==> config.mk <==
export PLATFORM = asap7
export DESIGN_NAME = me_sad_search
export DESIGN_NICKNAME = d
export VERILOG_FILES = /design/src/rtl/me_sad_search.sv
export SDC_FILE = /design/constraint.sdc
export NUM_CORES = 1
export LEC_CHECK = 0
export BUFFER_PORTS_ARGS = -buffer_cell BUFx2_ASAP7_75t_R
export CAP_MARGIN = 25
export CORE_MARGIN = 1.2
export CORE_UTILIZATION = 32
export CORNER = BC
export CTS_BUF_LIST = BUFx4_ASAP7_75t_R BUFx8_ASAP7_75t_R
export CTS_CLUSTER_DIAMETER = 20
export CTS_CLUSTER_SIZE = 12
export DETAILED_ROUTE_END_ITERATION = 8
export MAX_ROUTING_LAYER = M5
export PLACE_DENSITY_LB_ADDON = 0.3
export SYNTH_ARGS = -nofsm -noshare
export SYNTH_HDL_FRONTEND = slang
export SYNTH_SLANG_ARGS = --single-unit
==> constraint.sdc <==
# times in ps, capacitances in fF
create_clock -name clk -period 1913 [get_ports clk]
set_input_delay 0 -clock clk [delete_from_list [all_inputs] [get_ports clk]]
set_output_delay 0 -clock clk [all_outputs]
set_load 1 [all_outputs]
==> src/rtl/me_sad_search.sv <==
// me_sad_search -- full-search block-matching motion estimator.
//
// Scans every candidate offset (i,j) in [-re,+re]^2, with re = min(r, R_MAX),
// in raster order (i outer, j inner). It accumulates the sum of absolute
// differences between a BLKxBLK current block and the displaced block in the
// search window, and reports the first candidate with the smallest SAD.
//
// Ports:
//   clk      sole clock, rising edge
//   reset    asynchronous active-high reset
//   go       start pulse, sampled only while idle
//   r        requested search range (clamped to R_MAX)
//   addrCur  current-block row address
//   rdatCur  current-block row (1-cycle synchronous read), pixel k at [k*PIX_W +: PIX_W]
//   addrRef  search-window row address
//   rdatRef  search-window row (1-cycle synchronous read), same packing
//   busy     high while a search is in progress
//   done     one-cycle completion pulse
//   m_i/m_j  best vertical/horizontal offset, two's complement
//   min_sad  SAD of the best candidate
//
// Optional feature: define ME_EARLY_TERM_EN to abandon a candidate once its
// partial SAD reaches the current best. Results are unchanged; only latency
// shrinks. The default build (macro undefined) scans every row of every
// candidate.
module me_sad_search #(
  parameter int PIX_W = 8,
  parameter int BLK   = 8,
  parameter int R_MAX = 4
) (
  input  logic                               clk,
  input  logic                               reset,
  input  logic                               go,
  input  logic [3:0]                         r,
  output logic [$clog2(BLK)-1:0]             addrCur,
  input  logic [BLK*PIX_W-1:0]               rdatCur,
  output logic [$clog2(BLK+2*R_MAX)-1:0]     addrRef,
  input  logic [(BLK+2*R_MAX)*PIX_W-1:0]     rdatRef,
  output logic                               busy,
  output logic                               done,
  output logic [7:0]                         m_i,
  output logic [7:0]                         m_j,
  output logic [PIX_W+2*$clog2(BLK)-1:0]     min_sad
);
  localparam int AW_C  = $clog2(BLK);
  localparam int AW_R  = $clog2(BLK+2*R_MAX);
  localparam int WIN   = BLK+2*R_MAX;
  localparam int SAD_W = PIX_W+2*AW_C;

  localparam logic [1:0] S_IDLE   = 2'd0;
  localparam logic [1:0] S_SEARCH = 2'd1;
  localparam logic [1:0] S_DRAIN  = 2'd2;
  localparam logic [1:0] S_DONE   = 2'd3;

  function automatic logic [PIX_W-1:0] abs_diff(input logic [PIX_W-1:0] a,
                                                input logic [PIX_W-1:0] b);
    return (a >= b) ? (a - b) : (b - a);
  endfunction

  // Row SAD against the window row shifted left by 'off' pixels.
  function automatic logic [SAD_W-1:0] row_sad(input logic [BLK*PIX_W-1:0] cur,
                                               input logic [WIN*PIX_W-1:0] win,
                                               input int                   off);
    logic [WIN*PIX_W-1:0] sh;
    logic [SAD_W-1:0]     s;
    sh = win >> (off*PIX_W);
    s  = '0;
    for (int k = 0; k < BLK; k++)
      s = s + SAD_W'(abs_diff(cur[k*PIX_W +: PIX_W], sh[k*PIX_W +: PIX_W]));
    return s;
  endfunction

  function automatic logic [AW_R-1:0] ref_addr(input logic [AW_C-1:0]  y,
                                               input logic signed [7:0] i);
    logic signed [15:0] s;
    s = signed'(16'(y)) + 16'(i) + 16'(R_MAX);
    return s[AW_R-1:0];
  endfunction

  logic [1:0]             state;
  logic                   drain_cnt;
  logic [3:0]             re_in;
  logic signed [7:0]      re_s, re_q;

  logic [AW_C-1:0]        y_p0, nxt_y;
  logic signed [7:0]      i_p0, j_p0, nxt_i, nxt_j;
  logic [AW_R-1:0]        addr_ref_q;
  logic                   search_end;

  logic                   vld_p1, first_p1, last_p1;
  logic signed [7:0]      i_p1, j_p1;
  logic [SAD_W-1:0]       rsad;

  logic                   vld_p2, last_p2;
  logic signed [7:0]      i_p2, j_p2;
  logic [SAD_W-1:0]       acc_p2;

  logic                   have_best, cmp_win;
  logic [SAD_W-1:0]       best_sad;
  logic signed [7:0]      best_i, best_j;

  logic                   abort, same_p0, same_p1, skip;

  assign re_in   = (r > 4'(R_MAX)) ? 4'(R_MAX) : r;
  assign re_s    = signed'({4'b0000, re_in});
  assign addrCur = y_p0;
  assign addrRef = addr_ref_q;
  assign busy    = (state != S_IDLE);

  // A partial sum that already reaches the best can never win (ties keep
  // the earlier candidate), so its remaining rows are dropped.
`ifdef ME_EARLY_TERM_EN
  assign abort = vld_p2 && !last_p2 && have_best && (acc_p2 >= best_sad);
`else
  assign abort = 1'b0;
`endif
  assign same_p0 = (i_p0 == i_p2) && (j_p0 == j_p2);
  assign same_p1 = (i_p1 == i_p2) && (j_p1 == j_p2);
  assign skip    = (state == S_SEARCH) && abort && same_p0;

  assign cmp_win = vld_p2 && last_p2 && (!have_best || (acc_p2 < best_sad));

  // Stage p0: address generation for the next row / candidate.
  always_comb begin
    nxt_y      = y_p0;
    nxt_i      = i_p0;
    nxt_j      = j_p0;
    search_end = 1'b0;
    if (skip || (y_p0 == AW_C'(BLK-1))) begin
      nxt_y = '0;
      if ((i_p0 == re_q) && (j_p0 == re_q)) begin
        search_end = 1'b1;
      end else if (j_p0 == re_q) begin
        nxt_j = -re_q;
        nxt_i = i_p0 + 8'sd1;
      end else begin
        nxt_j = j_p0 + 8'sd1;
      end
    end else begin
      nxt_y = y_p0 + AW_C'(1);
    end
  end

  always_ff @(posedge clk or posedge reset) begin
    if (reset) begin
      state      <= S_IDLE;
      drain_cnt  <= 1'b0;
      y_p0       <= '0;
      addr_ref_q <= '0;
      vld_p1     <= 1'b0;
      vld_p2     <= 1'b0;
      have_best  <= 1'b0;
      done       <= 1'b0;
      m_i        <= '0;
      m_j        <= '0;
      min_sad    <= '0;
    end else begin
      done   <= 1'b0;
      vld_p1 <= (state == S_SEARCH) && !skip;
      vld_p2 <= vld_p1 && !(abort && same_p1);
      if ((state == S_IDLE) && go)
        have_best <= 1'b0;
      else if (vld_p2 && last_p2)
        have_best <= 1'b1;
      case (state)
        S_IDLE: begin
          if (go) begin
            state      <= S_SEARCH;
            y_p0       <= '0;
            addr_ref_q <= ref_addr('0, -re_s);
          end
        end
        S_SEARCH: begin
          drain_cnt  <= 1'b0;
          y_p0       <= nxt_y;
          addr_ref_q <= ref_addr(nxt_y, nxt_i);
          if (search_end)
            state <= S_DRAIN;
        end
        // Two cycles let the last row pass the read and accumulate stages.
        S_DRAIN: begin
          drain_cnt <= 1'b1;
          if (drain_cnt)
            state <= S_DONE;
        end
        default: begin
          state   <= S_IDLE;
          done    <= 1'b1;
          m_i     <= best_i;
          m_j     <= best_j;
          min_sad <= best_sad;
        end
      endcase
    end
  end

  always_ff @(posedge clk) begin
    if ((state == S_IDLE) && go) begin
      re_q <= re_s;
      i_p0 <= -re_s;
      j_p0 <= -re_s;
    end else if (state == S_SEARCH) begin
      i_p0 <= nxt_i;
      j_p0 <= nxt_j;
    end
    // Stage p1: row data returns from memory.
    first_p1 <= (y_p0 == '0);
    last_p1  <= (y_p0 == AW_C'(BLK-1));
    i_p1     <= i_p0;
    j_p1     <= j_p0;
    // Stage p2: row SAD accumulated into the candidate total.
    last_p2  <= last_p1;
    i_p2     <= i_p1;
    j_p2     <= j_p1;
    acc_p2   <= first_p1 ? rsad : (acc_p2 + rsad);
    // Compare: completed candidate replaces best only when strictly smaller.
    if (cmp_win) begin
      best_sad <= acc_p2;
      best_i   <= i_p2;
      best_j   <= j_p2;
    end
  end

  assign rsad = row_sad(rdatCur, rdatRef, int'(j_p1) + R_MAX);

endmodule

==> flow_summary.json, run 1 <==
{
  "cts_sinks": 142,
  "root_buffer": "BUFx8",
  "dp_slack_ps": 727,
  "rows": 105,
  "insertion_delay_ps": 49,
  "critPathCapture": "acc_p2[13]",
  "status": "complete, but fails checks",
  "ys_top_cells_by_area": "DFFHQNx1 11%, NAND2x1 7.2%, DFFASRHQNx1 6.4%",
  "synthSimpleGateAreaFrac_pct": 22.7,
  "cts_made_buffers": 17,
  "synth-seq-area-share_pct": 17.2,
  "yosys_warnings": 1,
  "fin_crit_ps": 1198,
  "startpoint_type": "flop",
  "yosys.area_share.adder_pct": 9.03,
  "cp_common_cell": "FAx1",
  "rr_endpoint": "acc_p2[13]",
  "grt_max_degree": 120,
  "maxSlewViolCount": 0,
  "fp.dieH_um": 31.0,
  "hp-class": "input port to async pin",
  "synth_compound_area_share_pct": 34.1,
  "crit_slowest_cell": "INVx2",
  "vias_per_cell": 7.92,
  "diodes": 0,
  "yosysTopAreaCellShare_pct": 10.9,
  "cts.clk_slew.worst_paths_ps": 14,
  "required_ps": 1952,
  "boundaryPins": 238,
  "grtUsageTotal_pct": 12.2,
  "wl_um": 7770,
  "top_regs": "acc_p2: 14 flops, best_sad: 14 flops, min_sad: 14 flops",
  "fmax_mhz": 834,
  "reg2regPathDepth": 37,
  "clk_path_buf_depth": 2,
  "slew_headroom_pct": 29.0,
  "grt_pass1_vias": 19500,
  "maxCapViolCount": 0,
  "ys_seq_elements": 142,
  "drt_first_pass_iters": 4,
  "finalCritPeriodShare_pct": 62.6,
  "layout_setup_ws_ps": 715,
  "violations": "negative hold slack",
  "finalClockSkew_ps": 4.19,
  "critPathCaptureType": "flop",
  "async_reset_ff_share_pct": 31.0,
  "rsz0062_at_grt": "false",
  "vias": 21600,
  "netlist_area_um2": 263,
  "ys.flop_type": "DFFHQNx1",
  "synth_comb_area_leader": "compound AO/OA/AOI/OAI gates",
  "layout.nets": 2710,
  "die_area_um2": 964,
  "cts_tree": "built",
  "critPathMaxStageDelay_ps": 92,
  "fill_cells": 4111,
  "layout_commonest_cell": "INVx1",
  "drc_errors": 0,
  "gp_congestion": 0.723,
  "grt_pass1_wl_um": 11300,
  "crit_type": "flop to flop",
  "reg2reg_from": "j_p1[0]",
  "place_hpwl_um": 6440,
  "wire_per_inst_um": 2.85,
  "antenna_left": 0,
  "numPortBuffers": 237,
  "htreeDepth": 4,
  "setup_viol": 0,
  "hold_viol": 4,
  "crit_path_start": "j_p1[0]",
  "rrSetupSlack_ps": 715,
  "worst_pin_slew_ps": 227,
  "yosys.area_share.xor_xnor_pct": 8.08,
  "setup_tns_ps": 0,
  "area_growth_pct": 8.86,
  "floorplan.initialDensity_pct": 32.4,
  "syn_inst": 2265,
  "whs_ps": -0.227,
  "synth.largest_area_cell": "DFFHQNx1",
  "grt_remaining_overflow": 0,
  "cp.arrival_ps": 1238,
  "avgSynthCellArea_um2": 0.116,
  "final_cell_mix": "289 x INVx1, 252 x BUFx2, 216 x NAND2x1",
  "core-area_um2": 810,
  "drive_gt1_share_pct": 43.7,
  "drt_iter0_drc": 666,
  "ys_types": 50,
  "die_x_um": 31.0,
  "worstPathMaxFanout": 59
}
worst max-delay path, delay by kind of cell, from the launching register on:
kind,cells,cell delay [ps]
adder cells (fa/ha/maj),13,429
buffers and inverters,7,235
AO/OA/AOI/OAI,8,179
flip-flops,1,86
XOR/XNOR,2,50
AND/OR/NAND/NOR,7,174
Yosys cell counts (5+ instances only):
library cell	count
AOI22x1	8
NAND2x1	216
AND2x2	164
OA211x2	129
NOR2x1	76
AOI211x1	14
AND4x1	10
OA33x2	5
DFFHQNx1	98
NAND3x1	5
AO21x1	166
OA31x2	7
OA21x2	130
AO211x2	6
OR2x2	63
BUFx3	13
AO221x1	58
OR3x1	48
OA22x2	16
BUFx6f	5
AOI221x1	19
AO31x2	7
AND5x1	8
OAI21x1	44
OR4x1	17
FAx1	57
OA222x2	16
AO32x1	13
AO22x1	7
MAJx2	92
INVx1	291
BUFx2	117
XOR2x2	35
XNOR2x2	94
AOI21x1	96
AND3x1	41
DFFASRHQNx1	44
metrics by stage:
stage	instance area [um^2]	utilization, %	cells
2_1_floorplan	265	-	2308
3_3_place_gp	280	34.6	2681
3_5_place_dp	280	34.6	2683
4_1_cts	286	35.3	2730
5_1_grt	286	35.3	2730
6_report	286	35.3	2730
logic make-up after synthesis:
group / after synthesis
flops: 142
other cells: 1
compound gates: 752
simple gates: 663
buf+inv: 426
xor+xnor: 132
fa+ha+maj: 149
worst min-delay path by stage:
stage	start	to	slack [ps]	cells past startpoint
floorplan	r[1]	re_q[1]	3	1
finish	reset	min_sad[7]	-0.2	5
global route	r[1]	re_q[1]	2	5
global placement	r[1]	re_q[1]	17	2
CTS	r[1]	re_q[1]	0.07	5
detailed placement	r[1]	re_q[1]	18	2
layout make-up:
cell class / count / area (um^2) / area share (%)
multi-input cells: 1696 / 194 / 67.9
flip-flops and latches: 142 / 45.3 / 15.8
repair buffers: 262 / 19.5 / 6.83
inverters: 291 / 12.8 / 4.46
well taps: 263 / 7.67 / 2.68
clock buffers: 19 / 3.32 / 1.16
tie cells: 44 / 1.92 / 0.673
clock inverters: 13 / 1.11 / 0.388
timing repair:
action,CTS,global route
setup buffers,0,0
endpoints found under the hold margin,52,0
hold buffers,15,0
gates resized for setup,0,0
layer usage:
metal	vias to the layer above	GRT usage, %	share of wire, %	routed length, um
M1	8082	-	-	-
M5	0	2.68	4.8	370
M6	0	-	0	0
M2	11900	21.4	37	2900
M4	223	3.97	12	964
M3	1440	18.0	45	3540
M7	-	-	0	0
Power of run 1 is not shown: default switching activity piles up to over one toggle a cycle in this logic, so the estimate is an artifact.
==> inputs of run 2 (changes only) <==
--- a/config.mk
+++ b/config.mk
@@ -5,6 +5,7 @@
 export SDC_FILE = /design/constraint.sdc
 export NUM_CORES = 1
 export LEC_CHECK = 0
+export ABC_AREA = 1
 export BUFFER_PORTS_ARGS = -buffer_cell BUFx2_ASAP7_75t_R
 export CAP_MARGIN = 25
 export CORE_MARGIN = 1.2
==> constraint.sdc (replaced) <==
# times in ps, capacitances in fF
create_clock -name clk -period 1110 [get_ports clk]
set_input_delay 0 -clock clk [delete_from_list [all_inputs] [get_ports clk]]
set_output_delay 0 -clock clk [all_outputs]
set_load 1 [all_outputs]
==> flow_summary.json, run 2 <==
{
  "vias_per_cell": 6.96,
  "hold_viol": 0,
  "critPathMaxStageDelay_ps": 82,
  "p_seq_share_pct": 8.7,
  "root_buffer": "BUFx8",
  "grtUsageTotal_pct": 11.4,
  "finalCritPeriodShare_pct": 91.9,
  "synth-seq-area-share_pct": 15.6,
  "fmax_mhz": 980,
  "drc_errors": 0,
  "ir_drop_mv": 11.3,
  "avgSynthCellArea_um2": 0.105,
  "post_cts_resize_count": 0,
  "whs_ps": 7.24,
  "grt_remaining_overflow": 0,
  "ys_seq_elements": 142,
  "numPortBuffers": 237,
  "antenna_left": 0,
  "final_cell_mix": "469 x INVx1, 345 x NAND2x1, 310 x NOR2x1",
  "worstPathMaxFanout": 40,
  "top_regs": "acc_p2: 14 flops, best_sad: 14 flops, min_sad: 14 flops",
  "cts_tree": "built",
  "violations": "max-slew violations",
  "wl_um": 7830,
  "cts_made_buffers": 17,
  "netlist_area_um2": 290,
  "power.density_nw_per_um2": 10100,
  "setup_viol": 0,
  "drt_iter0_drc": 418,
  "synth.largest_area_cell": "NAND2x1",
  "yosys.cell_count.top_type": "INVx1",
  "m4_wirelength_um": 724,
  "cp_top_family": "adder cells",
  "rrSetupSlack_ps": 89,
  "p_comb_share_pct": 85.8,
  "design_power_total_mw": 3.20,
  "place_hpwl_um": 6690,
  "htreeDepth": 4,
  "die_area_um2": 1060,
  "leakagePower_nw": 202,
  "vias": 22800,
  "top_layer_used": "M5",
  "gp_congestion": 0.674,
  "cts.clk_slew.worst_paths_ps": 16,
  "insertion_delay_ps": 50,
  "wl_m2_um": 3260,
  "crit_path_start": "j_p1[0]",
  "wire_per_inst_um": 2.39,
  "drive_gt1_share_pct": 25.3,
  "netSwitchingPower_mw": 1.50,
  "fin_crit_ps": 1021,
  "maxSlewViolCount": 31,
  "critPathCaptureType": "flop",
  "status": "complete, but fails checks",
  "intPower_mw": 1.70,
  "dp_slack_ps": 104,
  "crit_type": "flop to flop",
  "layout_commonest_cell": "INVx1",
  "area_growth_pct": 9.48,
  "hold_start": "r[3]",
  "startpoint_type": "flop",
  "slew_headroom_pct": -8.31,
  "layout_setup_ws_ps": 89.4,
  "clkPwrFrac_pct": 5.5,
  "cp.arrival_ps": 1056,
  "grt_pass1_wl_um": 11700,
  "crit_slowest_cell": "DFFHQNx3",
  "ys_types": 46,
  "wl_m3_um": 3670,
  "p_sw_share_pct": 46.8,
  "core-area_um2": 892,
  "boundaryPins": 238,
  "reg2reg_from": "j_p1[0]",
  "die_x_um": 32.5,
  "clk_path_buf_depth": 2,
  "drt_first_pass_iters": 4,
  "ys_top_cells_by_area": "NAND2x1 10%, DFFHQNx1 9.9%, NOR2x1 9.4%",
  "async_reset_ff_share_pct": 31.0,
  "grt_pass1_vias": 20700,
  "fp.dieH_um": 32.5,
  "hp-class": "input port to flop",
  "ys.flop_type": "DFFHQNx1",
  "finalClockSkew_ps": 4.77,
  "cts_sinks": 142,
  "maxCapViolCount": 0,
  "rows": 110,
  "layout.nets": 3243,
  "cp_num_buf_inv": 6,
  "cp_common_cell": "FAx1",
  "floorplan.initialDensity_pct": 32.5,
  "yosys_warnings": 1,
  "syn_inst": 2764,
  "grt_max_degree": 99,
  "synth_common_cells": "471 x INVx1, 345 x NAND2x1, 311 x NOR2x1",
  "diodes": 0,
  "yosysTopAreaCellShare_pct": 10.4,
  "worst_pin_slew_ps": 347,
  "setup_tns_ps": 0,
  "rsz0062_at_grt": "false",
  "required_ps": 1146
}
==> run 2: power by group through the flow <==
stage / clock (mW) / combinational, mW / sequential, mW
after floorplan: 0 / 2.55 / 0.283
after global placement: 0 / 2.73 / 0.286
after detailed placement: 0 / 2.76 / 0.286
after CTS: 0.178 / 2.77 / 0.280
after global routing: 0.185 / 2.88 / 0.281
final: 0.176 / 2.74 / 0.280
==> run 2: repair_timing <==
action,4_1_cts,5_1_grt
hold buffers,15,1
setup buffers,0,0
setup endpoints to repair,0,0
hold endpoints to repair,52,5
==> run 2: metal layers <==
layer / vias to the layer above / track usage, %
M7: - / -
M6: 0 / -
M5: 0 / 1.28
M4: 168 / 2.75
M3: 1108 / 17.2
M2: 12400 / 21.2
M1: 9087 / -
==> run 2: worst paths after layout <==
path,endpoint,cells after the start
worst max-delay path,acc_p2[10],35
worst min-delay path,re_q[2],5
worst max register to register,acc_p2[10],35
worst min register to register,i_p2[7],1
max in group asynchronous,m_j[0],6
min in group asynchronous,min_sad[7],6
==> run 2: final cells by class <==
class                           instances  area [um^2]
Clock buffer                           17         2.97
Multi-Input combinational cell       2023          214
Inverter                              477         21.0
Tap cell                              276         8.05
Clock inverter                         15         2.61
Timing Repair Buffer                  282         22.0
Sequential cell                       142         45.3
Fill cell                            4559          574
Tie cell                               44         1.92
==> run 2: worst min-delay path, stage by stage <==
cell and delay (ps):
BUFx2 11, NOR2x1 12, AND3x1 24, BUFx2 16, AOI21x1 5
==> run 2: cell families after synthesis <==
| group | count (synthesis) | synth area share [%] |
|---|---|---|
| adder cells (fa/ha/maj) | 66 | 4.42 |
| XOR/XNOR | 115 | 6.38 |
| AO/OA/AOI/OAI | 884 | 32.7 |
| flip-flops | 142 | 15.6 |
| buffers and inverters | 598 | 10.7 |
| AND/OR/NAND/NOR | 958 | 30.2 |
| other | 1 | 0.0151 |
==> run 2: metrics by stage <==
step	cell area, um^2	util [%]	instances
global route	317	35.6	3276
finish	317	35.6	3276
floorplan	292	-	2807
global placement	310	34.7	3223
detailed placement	311	34.8	3228
CTS	317	35.6	3275
No activity file was read; power rests on OpenSTA's default activity.
